### src/rtl/stack_arbiter_if.sv
// Pin bundle between stack_arbiter, its two requesters and the shared Stack.
// slave is the arbiter's view; master is the combined requester/Stack side.
interface stack_arbiter_if #(
    parameter int WORD_RANGE = 8
);
    logic                  Req0;
    logic                  Req1;
    logic                  Op0;
    logic                  Op1;
    logic [WORD_RANGE-1:0] Wdata0;
    logic [WORD_RANGE-1:0] Wdata1;
    logic                  Ack0;
    logic                  Ack1;
    logic                  Err0;
    logic                  Err1;
    logic [WORD_RANGE-1:0] Rdata;
    logic                  Busy;
    logic                  Stk_Enable;
    logic                  Stk_Push;
    logic                  Stk_Pop;
    logic [WORD_RANGE-1:0] Stk_Data_in;
    logic [WORD_RANGE-1:0] Stk_Data_out;
    logic                  Stk_Full;
    logic                  Stk_Empty;

    modport slave (
        input  Req0, Req1, Op0, Op1, Wdata0, Wdata1,
        input  Stk_Data_out, Stk_Full, Stk_Empty,
        output Ack0, Ack1, Err0, Err1, Rdata, Busy,
        output Stk_Enable, Stk_Push, Stk_Pop, Stk_Data_in
    );

    modport master (
        output Req0, Req1, Op0, Op1, Wdata0, Wdata1,
        output Stk_Data_out, Stk_Full, Stk_Empty,
        input  Ack0, Ack1, Err0, Err1, Rdata, Busy,
        input  Stk_Enable, Stk_Push, Stk_Pop, Stk_Data_in
    );
endinterface

### src/rtl/stack_arbiter.sv
// Round-robin arbiter sharing one Stack between two requesters; every push/pop
// becomes a single Enable pulse, with Full/Empty checked before issuing.
module stack_arbiter #(
    parameter int WORD_RANGE = 8
) (
    input  logic           Clk,
    input  logic           RstN,
    stack_arbiter_if.slave bus
);
    typedef enum logic [1:0] {
        IDLE    = 2'd0,
        ISSUE   = 2'd1,
        CAPTURE = 2'd2,
        RESP    = 2'd3
    } state_t;

    state_t                state_q, state_d;
    logic                  gnt_q, gnt_d;
    logic                  op_q, op_d;
    logic                  rr_last_q, rr_last_d;
    logic [WORD_RANGE-1:0] rdata_q, rdata_d;
    logic [WORD_RANGE-1:0] stk_data_in_q, stk_data_in_d;
    logic                  ack0_q, ack0_d;
    logic                  ack1_q, ack1_d;
    logic                  err0_q, err0_d;
    logic                  err1_q, err1_d;
    logic                  stk_enable_q, stk_enable_d;
    logic                  stk_push_q, stk_push_d;
    logic                  stk_pop_q, stk_pop_d;

    logic                  any_req;
    logic                  sel_gnt;
    logic                  sel_op;
    logic                  sel_illegal;
    logic [WORD_RANGE-1:0] sel_wdata;

    // A tie goes to whoever did not win last; Full/Empty are stable in IDLE.
    always_comb begin : arbitrate
        any_req = bus.Req0 | bus.Req1;
        if (bus.Req0 && bus.Req1) begin
            sel_gnt = ~rr_last_q;
        end else begin
            sel_gnt = bus.Req1;
        end
        sel_op      = sel_gnt ? bus.Op1 : bus.Op0;
        sel_wdata   = sel_gnt ? bus.Wdata1 : bus.Wdata0;
        sel_illegal = sel_op ? bus.Stk_Full : bus.Stk_Empty;
    end

    always_comb begin : next_state
        state_d       = state_q;
        gnt_d         = gnt_q;
        op_d          = op_q;
        rr_last_d     = rr_last_q;
        rdata_d       = rdata_q;
        ack0_d        = 1'b0;
        ack1_d        = 1'b0;
        err0_d        = 1'b0;
        err1_d        = 1'b0;
        stk_enable_d  = 1'b0;
        stk_push_d    = 1'b0;
        stk_pop_d     = 1'b0;
        stk_data_in_d = '0;

        case (state_q)
            IDLE: begin
                if (any_req) begin
                    gnt_d     = sel_gnt;
                    op_d      = sel_op;
                    rr_last_d = sel_gnt;
                    // Outputs are registered, so the ISSUE-cycle pins are loaded here.
                    if (sel_illegal) begin
                        state_d = RESP;
                        ack0_d  = ~sel_gnt;
                        ack1_d  = sel_gnt;
                        err0_d  = ~sel_gnt;
                        err1_d  = sel_gnt;
                    end else begin
                        state_d       = ISSUE;
                        stk_enable_d  = 1'b1;
                        stk_push_d    = sel_op;
                        stk_pop_d     = ~sel_op;
                        stk_data_in_d = sel_wdata;
                    end
                end
            end
            ISSUE: begin
                state_d = CAPTURE;
            end
            CAPTURE: begin
                if (!op_q) begin
                    rdata_d = bus.Stk_Data_out;
                end
                ack0_d  = ~gnt_q;
                ack1_d  = gnt_q;
                state_d = RESP;
            end
            RESP: begin
                state_d = IDLE;
            end
            default: begin
                state_d = IDLE;
            end
        endcase
    end

    always_ff @(posedge Clk or posedge RstN) begin : regs
        if (RstN) begin
            state_q       <= IDLE;
            gnt_q         <= 1'b0;
            op_q          <= 1'b0;
            rr_last_q     <= 1'b1;
            rdata_q       <= '0;
            stk_data_in_q <= '0;
            ack0_q        <= 1'b0;
            ack1_q        <= 1'b0;
            err0_q        <= 1'b0;
            err1_q        <= 1'b0;
            stk_enable_q  <= 1'b0;
            stk_push_q    <= 1'b0;
            stk_pop_q     <= 1'b0;
        end else begin
            state_q       <= state_d;
            gnt_q         <= gnt_d;
            op_q          <= op_d;
            rr_last_q     <= rr_last_d;
            rdata_q       <= rdata_d;
            stk_data_in_q <= stk_data_in_d;
            ack0_q        <= ack0_d;
            ack1_q        <= ack1_d;
            err0_q        <= err0_d;
            err1_q        <= err1_d;
            stk_enable_q  <= stk_enable_d;
            stk_push_q    <= stk_push_d;
            stk_pop_q     <= stk_pop_d;
        end
    end

    assign bus.Ack0        = ack0_q;
    assign bus.Ack1        = ack1_q;
    assign bus.Err0        = err0_q;
    assign bus.Err1        = err1_q;
    assign bus.Rdata       = rdata_q;
    assign bus.Busy        = (state_q != IDLE);
    assign bus.Stk_Enable  = stk_enable_q;
    assign bus.Stk_Push    = stk_push_q;
    assign bus.Stk_Pop     = stk_pop_q;
    assign bus.Stk_Data_in = stk_data_in_q;
endmodule

### src/flat_wrapper.sv
// flat-port wrapper written by rule: the top's interface ports become plain ports
module stack_arbiter_flat 
#(
    parameter int WORD_RANGE = 8
)
  (Clk, RstN, bus_Req0, bus_Req1, bus_Op0, bus_Op1, bus_Wdata0, bus_Wdata1, bus_Stk_Data_out, bus_Stk_Full, bus_Stk_Empty, bus_Ack0, bus_Ack1, bus_Err0, bus_Err1, bus_Rdata, bus_Busy, bus_Stk_Enable, bus_Stk_Push, bus_Stk_Pop, bus_Stk_Data_in);
  stack_arbiter_if #(.WORD_RANGE(WORD_RANGE)) bus_i ();
  input  logic Clk;
  input  logic RstN;
  input wire logic [$bits(bus_i.Req0)-1:0] bus_Req0;
  input wire logic [$bits(bus_i.Req1)-1:0] bus_Req1;
  input wire logic [$bits(bus_i.Op0)-1:0] bus_Op0;
  input wire logic [$bits(bus_i.Op1)-1:0] bus_Op1;
  input wire logic [$bits(bus_i.Wdata0)-1:0] bus_Wdata0;
  input wire logic [$bits(bus_i.Wdata1)-1:0] bus_Wdata1;
  input wire logic [$bits(bus_i.Stk_Data_out)-1:0] bus_Stk_Data_out;
  input wire logic [$bits(bus_i.Stk_Full)-1:0] bus_Stk_Full;
  input wire logic [$bits(bus_i.Stk_Empty)-1:0] bus_Stk_Empty;
  output wire logic [$bits(bus_i.Ack0)-1:0] bus_Ack0;
  output wire logic [$bits(bus_i.Ack1)-1:0] bus_Ack1;
  output wire logic [$bits(bus_i.Err0)-1:0] bus_Err0;
  output wire logic [$bits(bus_i.Err1)-1:0] bus_Err1;
  output wire logic [$bits(bus_i.Rdata)-1:0] bus_Rdata;
  output wire logic [$bits(bus_i.Busy)-1:0] bus_Busy;
  output wire logic [$bits(bus_i.Stk_Enable)-1:0] bus_Stk_Enable;
  output wire logic [$bits(bus_i.Stk_Push)-1:0] bus_Stk_Push;
  output wire logic [$bits(bus_i.Stk_Pop)-1:0] bus_Stk_Pop;
  output wire logic [$bits(bus_i.Stk_Data_in)-1:0] bus_Stk_Data_in;
  assign bus_i.Req0 = bus_Req0;
  assign bus_i.Req1 = bus_Req1;
  assign bus_i.Op0 = bus_Op0;
  assign bus_i.Op1 = bus_Op1;
  assign bus_i.Wdata0 = bus_Wdata0;
  assign bus_i.Wdata1 = bus_Wdata1;
  assign bus_i.Stk_Data_out = bus_Stk_Data_out;
  assign bus_i.Stk_Full = bus_Stk_Full;
  assign bus_i.Stk_Empty = bus_Stk_Empty;
  assign bus_Ack0 = bus_i.Ack0;
  assign bus_Ack1 = bus_i.Ack1;
  assign bus_Err0 = bus_i.Err0;
  assign bus_Err1 = bus_i.Err1;
  assign bus_Rdata = bus_i.Rdata;
  assign bus_Busy = bus_i.Busy;
  assign bus_Stk_Enable = bus_i.Stk_Enable;
  assign bus_Stk_Push = bus_i.Stk_Push;
  assign bus_Stk_Pop = bus_i.Stk_Pop;
  assign bus_Stk_Data_in = bus_i.Stk_Data_in;
  stack_arbiter #(.WORD_RANGE(WORD_RANGE)) u_core (.Clk(Clk), .RstN(RstN), .bus(bus_i));
endmodule
### config.mk
export PLATFORM = ihp-sg13g2
export DESIGN_NAME = stack_arbiter_flat
export DESIGN_NICKNAME = d
export VERILOG_FILES = /design/src/rtl/stack_arbiter_if.sv /design/src/rtl/stack_arbiter.sv /design/src/flat_wrapper.sv
export SDC_FILE = /design/constraint.sdc
export NUM_CORES = 1
export LEC_CHECK = 0
export ABC_AREA = 1
export ABC_CLOCK_PERIOD_IN_PS = 900
export BUFFER_PORTS_ARGS = -buffer_cell sg13g2_buf_2
export CAP_MARGIN = 20
export CORE_MARGIN = 20
export CORE_UTILIZATION = 43
export CTS_CLUSTER_DIAMETER = 150
export CTS_CLUSTER_SIZE = 5
export DETAILED_ROUTE_END_ITERATION = 7
export PLACE_DENSITY = 0.77
export SLEW_MARGIN = 20
export SYNTH_ARGS = -nofsm -noshare
export SYNTH_HDL_FRONTEND = slang
export SYNTH_SLANG_ARGS = --single-unit
### constraint.sdc
create_clock -name Clk -period 0.9 [get_ports Clk]
set_input_delay 0.18 -clock Clk [delete_from_list [all_inputs] [get_ports Clk]]
set_output_delay 0.18 -clock Clk [all_outputs]
set_load 0.05 [all_outputs]
==> reports/metrics.csv, run 1 <==
stage,metric,value,unit
worst_setup_path,CP top delay family,buffers and inverters,
timing,final setup skew,0.00187,ns
clock_network,clock root cell,buf_4,
floorplan,n_taps,0,
clock_network,Clock Sinks,28,
drt,Via density,5.17,
worst_setup_path,Worst setup SP type,flop,
global_route,GR Overflow Total,0,
finish,ANT cells,0,
finish,most frequent cells in the layout,"buf_2, dfrbpq_1, buf_1",
worst_setup_path,Worst R2R Path Depth,8,
logic_synthesis,Netlist cell types,15,
timing,hold slack,0.111,ns
worst_setup_path,Required @ worst endpoint,0.98,ns
worst_setup_path,worst r2r src,u_core.state_q[0]$_DFFE_PP0P_,
clock_network,TritonCTS buffer count,5,
clock_network,CTS tree,done,
drt,post-DR wirelength/cell,24.1,um
power,pwr dens,1480,nW/um^2
finish,share of post-route cells with drive strength above 1,0.490,
clock_network,Worst-path clk slew,0.05,ns
worst_setup_path,"Arr. time, crit path",0.97,ns
worst_setup_path,Crit. End Element,flop,
placement,Post-DP HPWL,3670,um
timing,RSZ-0062 raised after global routing,yes,
timing,FMAX,1130,MHz
placement,Post-Place Worst Slack,-0.0422,ns
finish,Final nets,232,
drt,"antenna viol nets, final",0,
worst_setup_path,critical path depth in cells,8,
worst_setup_path,Critical-path top delay cell,dfrbpq_2,
floorplan,die area,12200,um^2
drt,Detailed Route WL,4770,um
logic_synthesis,Yosys warning count,1,
finish,"commonest non-fill, non-tap cell in the layout",buf_2,
power,Leak,0.110,uW
timing,Final Hold Viols,0,
drt,initial DRC count,34,
drt,router iterations before antenna repair,4,
global_route,GRT Resource Usage Total,0.0543,
power,VDD IR-drop max,10.5,mV
placement,number of I/O port buffers,55,
logic_synthesis,Syn Std Cell Area,2120,um^2
logic_synthesis,sequential area share after synthesis,0.647,
floorplan,Die Width,110,um
floorplan,Core Area,4470,um^2
placement,routability cong.,0.560,
timing,TNS Setup,0,ns
worst_setup_path,crit-path cells,nor2_2 -> buf_2 -> buf_1 -> buf_1 -> buf_1 -> nand2_1 -> o21ai_1 -> a21oi_2,
global_route,vias in the first global route,1033,
worst_setup_path,Setup CP Type,flop to flop,
worst_setup_path,largest fanout on the critical path,4,
logic_synthesis,"flops & latches, synth",28,
timing,Worst-Margin Slew,0.248,ns
timing,slew margin rel.,0.901,
worst_setup_path,max incr delay on CP,0.21,ns
logic_synthesis,Mapped Avg Cell Area,19.3,um^2
outcome,status,"finished, final reports clean",
worst_setup_path,Critical Path Start,u_core.state_q[0]$_DFFE_PP0P_,
clock_network,Clock Latency Late Sink,0.19,ns
global_route,first-pass GRT wire length,6890,um
floorplan,IO Pins,56,
global_route,initial antenna violation count,0,
finish,Finished Core Util,0.674,
worst_setup_path,most frequent cell on the critical path,buf_1,
timing,# setup viols final,0,
floorplan,Initial Util,0.474,
drt,via count,1024,
timing,max-fanout violation count,0,
timing,crit share post-route,0.987,
clock_network,cts hold-fix bufs,0,
min_path,hold path depth,2,
clock_network,CTS H-tree lvls,2,
finish,Layout area overhead,42.2,%
timing,clock period minus worst slack,0.888,ns
run,Max-cap violations,0,
worst_setup_path,Buffers & Inverters on Critical Path,4,
floorplan,row count,17,
timing,worst setup slack after layout,0.0118,ns
min_path,Hold Crit Class,primary input to flop,
clock_network,CTS Buffer Depth,2,
global_route,pin count of the biggest net entering global routing,9,
drt,DRC viols,0,
floorplan,Die Span Y,110,um
timing,Max Slew Vio Count,0,
logic_synthesis,Mapped Cells,110,
min_path,HP Start,bus_Stk_Full,
logic_synthesis,syn nets,142,
finish,Filler cells,221,
-- cells in the mapped netlist (all sizes together) --
cell,instances,area [um^2]
dfrbpq,28,1370
inv,15,83.5
nor2,15,109
nand2,11,102
a21oi,10,90.7
mux2,8,145
nor2b,8,72.6
nand3,7,63.5
o21ai,3,27.2
a21o,2,25.4
buf,2,21.8
nand2b,1,9.07
-- layer usage --
metal | GRT usage | up-vias | wire length (um)
Metal1 | - | 550 | -
Metal2 | 0.134 | 468 | 2670
Metal3 | 0.0886 | 6 | 2080
Metal4 | 0 | 0 | 15
Metal5 | 0 | - | 0
-- cell type report --
type,instances,area (um^2),area share
Sequential cell,28,1380,0.457
Timing Repair Buffer,85,780,0.259
Multi-Input combinational cell,65,697,0.231
Inverter,15,88.9,0.0295
Clock buffer,5,72.6,0.0241
-- cells by family (layout without fill, tap and decap cells) --
kind of cell    Yosys count  count (layout)  share of synthesized area
simple gates             42              42                      0.168
mux                       8               8                     0.0684
buf+inv                  17             105                     0.0496
compound gates           15              15                     0.0676
flops                    28              28                      0.647
-- timing repair --
action | in CTS | in global routing
endpoints found under the setup margin | 13 | 24
setup buffers | 4 | 9
gates resized for setup | 6 | 21
gates cloned | 0 | 0
pin swaps | 3 | 7
-- stage by stage --
stage | std cells | total power [uW] | instance area (um^2)
floorplan | 110 | 3320 | 2120
global placement | 181 | 3760 | 2750
detailed placement | 181 | 3800 | 2750
CTS | 190 | 4320 | 2880
global route | 198 | 4650 | 3020
finish | 198 | 4450 | 3020
-- worst reg2reg max path, stage by stage, from the launching register on --
cell and delay, ns:
dfrbpq_2 0.21, nor2_2 0.07, buf_2 0.10, buf_1 0.08
buf_1 0.07, buf_1 0.08, nand2_1 0.06, o21ai_1 0.06
a21oi_2 0.05
-- power by group --
part / switching [uW] / internal, uW
logic: 992 / 662
registers: 121 / 2240
clock network: 232 / 205
-- worst paths after layout --
kind | to | slack, ns
max in group asynchronous | u_core.bus.Stk_Pop$_DFF_PP0_ | 0.39
min | u_core.bus.Stk_Push$_DFF_PP0_ | 0.11
max reg2reg | u_core.state_q[1]$_DFFE_PP0P_ | 0.01
max | u_core.state_q[1]$_DFFE_PP0P_ | 0.01
min in group asynchronous | u_core.op_q$_DFFE_PP0P_ | 0.30
min reg2reg | u_core.state_q[0]$_DFFE_PP0P_ | 0.28
Power figures use the tool's default switching activity.
==> run 2, diff against run 1 <==
CELL_PAD_IN_SITES_DETAIL_PLACEMENT = 2   (was default)
CELL_PAD_IN_SITES_GLOBAL_PLACEMENT = 2   (was default)
CORE_UTILIZATION = 27   (was 43)
PLACE_DENSITY = default   (was 0.77)
PLACE_DENSITY_LB_ADDON = 0.1   (was default)
==> run 2 against run 1 <==
Clock skew is 0.0012 ns higher. Die area rose by 36%. Critical path depth rose by 1. Sequential power is essentially flat. Final area is 3.8% lower. Combinational power decreased by 10%. First-iteration DRC count is 68% lower. Clock-buffer cell count did not move. Clock power is 2% higher. Total power is 4.0% lower. Final cell count shrank 3.0%. Utilization decreased by 28 points. Largest cell class unchanged. Highest routed layer is now Metal3.
==> reports/metrics.csv, run 2 (synthesis gave the netlist of run 1 again) <==
stage,metric,value,unit,change
outcome,status,"finished, final reports clean",,
worst_setup_path,r2r setup slk,0.008,ns,about the same
timing,Max Slew Vio Count,0,,unchanged
timing,max-fanout violation count,0,,unchanged
timing,RSZ-0062 raised after global routing,yes,,
clock_network,CTS tree,done,,
floorplan,Die Width,129,um,+17%
worst_setup_path,end of the critical path,u_core.bus.Stk_Data_in[4]$_DFF_PP0_,,
worst_setup_path,Required @ worst endpoint,0.97,ns,about the same
drt,"antenna viol nets, final",0,,unchanged
power,Leak,0.290,uW,+160%
clock_network,Worst-path clk slew,0.05,ns,about the same
timing,crit share post-route,0.991,,+0.00457
min_path,Hold Crit Class,primary input to flop,,
finish,"commonest non-fill, non-tap cell in the layout",buf_2,,
drt,Metal3 WL,2370,um,+14%
global_route,GRT Resource Usage Total,0.0412,,-0.0131
clock_network,cts hold-fix bufs,0,,unchanged
drt,via count,948,,-7.4%
finish,most frequent cells in the layout,"buf_2, dfrbpq_1, buf_1",,
floorplan,Initial Util,0.289,,-0.185
finish,Final nets,226,,-2.6%
drt,post-DR wirelength/cell,24.9,um,+3.3%
placement,placed instance area,2780,um^2,+1.2%
worst_setup_path,largest fanout on the critical path,4,,unchanged
timing,FMAX,1120,MHz,-0.46%
worst_setup_path,"Arr. time, crit path",0.96,ns,about the same
clock_network,Clock Latency Late Sink,0.19,ns,about the same
worst_setup_path,Worst R2R Path Depth,9,,+1
drt,Detailed Route WL,4780,um,+0.19%
worst_setup_path,worst r2r src,u_core.rr_last_q$_DFFE_PP1P_,,
floorplan,Die Span Y,129,um,+17%
floorplan,IO Pins,56,,unchanged
global_route,pin count of the biggest net entering global routing,9,,unchanged
clock_network,TritonCTS buffer count,5,,unchanged
global_route,first-pass GRT wire length,7210,um,+4.6%
clock_network,clock root cell,buf_4,,
finish,Layout area overhead,36.8,%,
floorplan,Core Area,7340,um^2,+64%
floorplan,row count,22,,+5
placement,routability cong.,0.548,,-2.1%
timing,Worst-Margin Slew,0.181,ns,-0.0671 ns
worst_setup_path,Reg-to-Reg End,u_core.bus.Stk_Data_in[4]$_DFF_PP0_,,
placement,number of I/O port buffers,55,,unchanged
run,Max-cap violations,0,,unchanged
clock_network,CTS H-tree lvls,2,,unchanged
drt,DRC viols,0,,unchanged
drt,wire length on Metal2,2410,um,-10%
clock_network,CTS Buffer Depth,2,,unchanged
placement,Post-DP HPWL,4120,um,+12%
floorplan,die area,16500,um^2,+36%
timing,Final Hold Viols,0,,unchanged
floorplan,n_taps,0,,unchanged
power,VDD IR-drop max,8.37,mV,-21%
drt,routed wl Metal4,0,um,-100%
timing,slew margin rel.,0.928,,+0.0267
global_route,vias in the first global route,1106,,+7.1%
finish,share of post-route cells with drive strength above 1,0.411,,-0.0784
clock_network,Clock Sinks,28,,unchanged
timing,clock period minus worst slack,0.892,ns,+0.00412 ns
timing,TNS Setup,0,ns,unchanged
worst_setup_path,Setup CP Type,flop to flop,,
worst_setup_path,Worst setup SP type,flop,,
finish,ANT cells,0,,unchanged
finish,post-route cell area,2900,um^2,-3.8%
drt,initial DRC count,11,,-68%
global_route,GR Overflow Total,0,,unchanged
timing,# setup viols final,0,,unchanged
power,pwr dens,1470,nW/um^2,-0.27%
worst_setup_path,Critical Path Start,u_core.rr_last_q$_DFFE_PP1P_,,
global_route,initial antenna violation count,0,,unchanged
drt,router iterations before antenna repair,3,,-1
timing,final setup skew,0.00303,ns,+0.00116 ns
worst_setup_path,Crit. End Element,flop,,
drt,Via density,4.94,,-4.5%
==> run 2: cell count changes in the layout (fill, tap and decap cells not counted), moves of 3 or more <==
| cell | previous run | this run |
|---|---|---|
| inv_2 | 4 | 1 |
| inv_1 | 11 | 14 |
| nor2_1 | 3 | 14 |
| nor2_2 | 12 | 1 |
| buf_1 | 20 | 17 |
| buf_2 | 60 | 57 |
==> run 2: worst min path at each step <==
| stage | startpoint | endpoint | slack, ns | cells past startpoint |
|---|---|---|---|---|
| 2_1_floorplan | bus_Stk_Full | u_core.bus.Stk_Push$_DFF_PP0_ | 0.24 | 1 |
| 4_1_cts | bus_Stk_Full | u_core.bus.Stk_Push$_DFF_PP0_ | 0.10 | 2 |
| 6_report | bus_Stk_Full | u_core.bus.Stk_Push$_DFF_PP0_ | 0.11 | 2 |
| 5_1_grt | bus_Stk_Full | u_core.bus.Stk_Push$_DFF_PP0_ | 0.09 | 2 |
| 3_5_place_dp | u_core.state_q[0]$_DFFE_PP0P_ | u_core.state_q[0]$_DFFE_PP0P_ | 0.28 | 1 |
| 3_3_place_gp | u_core.state_q[0]$_DFFE_PP0P_ | u_core.state_q[0]$_DFFE_PP0P_ | 0.27 | 1 |
==> run 2: area by class of cell <==
cell class              instances  area [um^2]
multi-input cells              65          657
repair buffers                 79          713
clock buffers                   5         72.6
fillers                       493         4440
inverters                      15         83.5
flip-flops and latches         28         1380
==> run 2: critical path: stages, from the launching register on <==
cell and delay (ns):
dfrbpq_2 0.20, inv_2 0.03, nand2_2 0.04, nand2_2 0.08, nand2_2 0.04, nand3_1 0.11
nand2_2 0.06, nand2_2 0.06, buf_4 0.09, nor2_1 0.06
==> run 2: timing repair <==
action,in CTS,in global routing
endpoints found under the setup margin,9,25
setup buffers,1,3
pin swaps,1,2
gates resized for setup,3,4
==> run 2: power by group <==
part | internal [uW] | switching, uW
Clock | 205 | 241
Combinational | 571 | 910
Sequential | 2230 | 109
==> run 2: stage by stage <==
stage          utilization  power [uW]  hold slack [ns]  std cells  setup WS (ns)
2_1_floorplan            -        3320            0.236        110         0.0294
3_3_place_gp         0.379        3800            0.267        184         0.0111
3_5_place_dp         0.379        3830            0.276        184        -0.0493
4_1_cts              0.391        4290            0.104        190       -0.00102
5_1_grt              0.395        4490           0.0940        192        -0.0954
6_report             0.395        4270            0.110        192        0.00772
==> run 2: per-layer routing <==
metal	up-vias	part of all wire	global-route usage
Metal1	538	-	-
Metal2	410	0.50	0.0947
Metal3	0	0.50	0.0725
Metal4	0	0	0
Metal5	-	0	0
==> run 3, diff against run 2 <==
ABC_CLOCK_PERIOD_IN_PS = 950   (was 900)
CORE_UTILIZATION = 30   (was 27)
clock period = 0.95 ns   (was 0.9 ns; I/O delays follow)
==> run 3 against run 2 <==
Register-to-register slack improved by 0.03 ns. Via count down 0.84%. Clock-buffer cell count is the same. Largest cell class unchanged. Setup slack improved by 0.025 ns. Utilization up 3.7 points. Sequential power fell by 5%. Flip-flop and latch count unchanged.
==> reports/metrics.csv, run 3 (synthesis gave the netlist of run 1 again) <==
stage,metric,value,unit,change
worst_setup_path,Worst setup SP type,flop,,
worst_setup_path,Required @ worst endpoint,1.02,ns,+0.05 ns
worst_setup_path,most frequent cell on the critical path,nand2_2,,
global_route,GR Overflow Total,0,,unchanged
drt,wire length on Metal2,2830,um,+18%
power,Sw Pwr,1210,uW,-4.0%
worst_setup_path,Critical-path top delay cell,dfrbpq_2,,
timing,Worst-Margin Slew,0.178,ns,-0.00278 ns
worst_setup_path,crit-path cells,inv_2 -> nand2_2 -> nand2_2 -> nand2_2 -> nand3_1 -> nand2_2 -> nand2_2 -> buf_2 -> nor2_1,,
drt,"antenna viol nets, final",0,,unchanged
drt,router iterations before antenna repair,4,,+1
drt,DRC viols,0,,unchanged
timing,TNS Setup,0,ns,unchanged
placement,Post-DP HPWL,4220,um,+2.5%
global_route,initial antenna violation count,0,,unchanged
worst_setup_path,largest fanout on the critical path,5,,+1
worst_setup_path,r2r setup slk,0.03,ns,+0.03 ns
power,total power,4070,uW,-4.7%
drt,Via density,5.08,,+2.9%
power,Clock Power Share,0.105,,about the same
worst_setup_path,worst r2r src,u_core.rr_last_q$_DFFE_PP1P_,,
placement,routability cong.,0.531,,-3.2%
power,Int Pwr,2860,uW,-4.9%
drt,via count,940,,-0.84%
worst_setup_path,Setup CP Type,flop to flop,,
finish,most frequent cells in the layout,"buf_2, dfrbpq_1, inv_1",,
timing,RSZ-0062 raised after global routing,yes,,
worst_setup_path,CP top delay family,simple AND/OR/NAND/NOR gates,,
global_route,pin count of the biggest net entering global routing,9,,unchanged
worst_setup_path,Worst R2R Path Depth,9,,unchanged
finish,ANT cells,0,,unchanged
timing,hold slack,0.126,ns,+0.0156 ns
clock_network,CTS Buffer Depth,2,,unchanged
power,pwr dens,1420,nW/um^2,-3.5%
worst_setup_path,Crit. End Element,flop,,
clock_network,CTS H-tree lvls,2,,unchanged
timing,Max Slew Vio Count,0,,unchanged
worst_setup_path,end of the critical path,u_core.bus.Stk_Data_in[0]$_DFF_PP0_,,
drt,routed wl Metal4,9,um,+9 um
timing,FMAX,1090,MHz,-2.7%
floorplan,Die Width,124,um,-3.5%
worst_setup_path,Reg-to-Reg End,u_core.bus.Stk_Data_in[0]$_DFF_PP0_,,
finish,post-route insts no fill,185,,-3.6%
clock_network,cts hold-fix bufs,0,,unchanged
placement,Cells after DPL,176,,-4.3%
clock_network,Clock Sinks,28,,unchanged
worst_setup_path,Buffers & Inverters on Critical Path,2,,unchanged
floorplan,row count,21,,-4.5%
timing,Final Hold Viols,0,,unchanged
finish,post-route cell area,2860,um^2,-1.3%
power,sw frac,0.297,,+0.00198
worst_setup_path,"Arr. time, crit path",0.99,ns,+0.03 ns
global_route,vias in the first global route,1048,,-5.2%
floorplan,n_taps,0,,unchanged
timing,slew margin rel.,0.929,,+0.00111
drt,post-DR wirelength/cell,27.0,um,+8.4%
placement,number of I/O port buffers,55,,unchanged
finish,Layout area overhead,35.1,%,
outcome,status,"finished, final reports clean",,
floorplan,Initial Util,0.320,,+0.0311
global_route,GRT Resource Usage Total,0.0452,,+0.00399
floorplan,IO Pins,56,,unchanged
timing,clock period minus worst slack,0.917,ns,+0.0248 ns
floorplan,Core Area,6630,um^2,-9.7%
finish,Final nets,219,,-3.1%
worst_setup_path,critical path depth in cells,9,,unchanged
finish,"commonest non-fill, non-tap cell in the layout",buf_2,,
drt,Detailed Route WL,4990,um,+4.4%
run,Max-cap violations,0,,unchanged
drt,initial DRC count,23,,+12
clock_network,Clock Latency Late Sink,0.19,ns,about the same
finish,share of post-route cells with drive strength above 1,0.438,,+0.0264
clock_network,Worst-path clk slew,0.05,ns,about the same
floorplan,Die Span Y,124,um,-3.5%
power,Seq pwr share,0.545,,-0.004
clock_network,TritonCTS buffer count,5,,unchanged
min_path,hold path depth,2,,unchanged
timing,# setup viols final,0,,unchanged
timing,final setup skew,0.00788,ns,+0.00485 ns
power,VDD IR-drop max,3.78,mV,-55%
worst_setup_path,max incr delay on CP,0.20,ns,about the same
timing,max-fanout violation count,0,,unchanged
worst_setup_path,Critical Path Start,u_core.rr_last_q$_DFFE_PP1P_,,
power,combinational share of power,0.350,,+0.003
floorplan,die area,15400,um^2,-6.9%
min_path,Hold Crit Class,primary input to flop,,
placement,placed instance area,2720,um^2,-2.3%
power,Leak,0.244,uW,-16%
drt,Metal3 WL,2150,um,-9.4%
global_route,first-pass GRT wire length,7480,um,+3.8%
clock_network,CTS tree,done,,
timing,crit share post-route,0.965,,-0.0261
clock_network,clock root cell,buf_4,,
-- run 3: cell types whose count changed in the layout (fill, tap and decap cells not counted) --
cell     change
buf_1        -9
buf_2        +3
buf_4        -3
buf_8        +2
a21oi_1      +1
a21oi_2      -1
nor2_1       -1
nor2_2       +1
-- run 3: cell type report --
| cell class | count | area [um^2] |
|---|---|---|
| Timing Repair Buffer | 72 | 679 |
| Inverter | 15 | 83.5 |
| Sequential cell | 28 | 1380 |
| Multi-Input combinational cell | 65 | 655 |
| Fill cell | 450 | 3760 |
| Clock buffer | 5 | 72.6 |
-- run 3: worst min-delay path by stage --
stage,start,to
floorplan,bus_Stk_Full,u_core.bus.Stk_Push$_DFF_PP0_
global placement,u_core.state_q[0]$_DFFE_PP0P_,u_core.state_q[0]$_DFFE_PP0P_
detailed placement,u_core.state_q[0]$_DFFE_PP0P_,u_core.state_q[0]$_DFFE_PP0P_
CTS,bus_Stk_Full,u_core.bus.Stk_Push$_DFF_PP0_
global route,bus_Stk_Full,u_core.bus.Stk_Push$_DFF_PP0_
finish,bus_Stk_Full,u_core.bus.Stk_Push$_DFF_PP0_
-- run 3: power groups by stage --
stage	clock network, uW	logic, uW	registers, uW
floorplan	0	492	2650
global placement	0	1340	2220
global route	477	1520	2250
detailed placement	0	1350	2240
finish	428	1420	2220
CTS	447	1360	2220
-- run 3: timing repair --
| item | 4_1_cts | 5_1_grt |
|---|---|---|
| setup buffers | 0 | 4 |
| pin swaps | 0 | 4 |
| gates resized for setup | 2 | 7 |
| setup endpoints to repair | 5 | 23 |
-- run 3: worst reg2reg max path, stage by stage, from the launching register on --
cell and delay [ns]:
dfrbpq_2 0.20, inv_2 0.03, nand2_2 0.04, nand2_2 0.08
nand2_2 0.04, nand3_1 0.12, nand2_2 0.07, nand2_2 0.06
buf_2 0.10, nor2_1 0.06
-- run 3: stage by stage --
| step | worst slack, ns | utilization |
|---|---|---|
| global placement | -0.0195 | 0.410 |
| CTS | 0.00839 | 0.422 |
| detailed placement | -0.0573 | 0.410 |
| floorplan | 0.0694 | - |
| finish | 0.0329 | 0.432 |
| global route | -0.0676 | 0.432 |
-- run 3: metal layers --
layer   part of all wire  GRT usage
Metal3              0.43     0.0711
Metal2              0.57      0.115
Metal5                 0          0
Metal4            0.0018          0
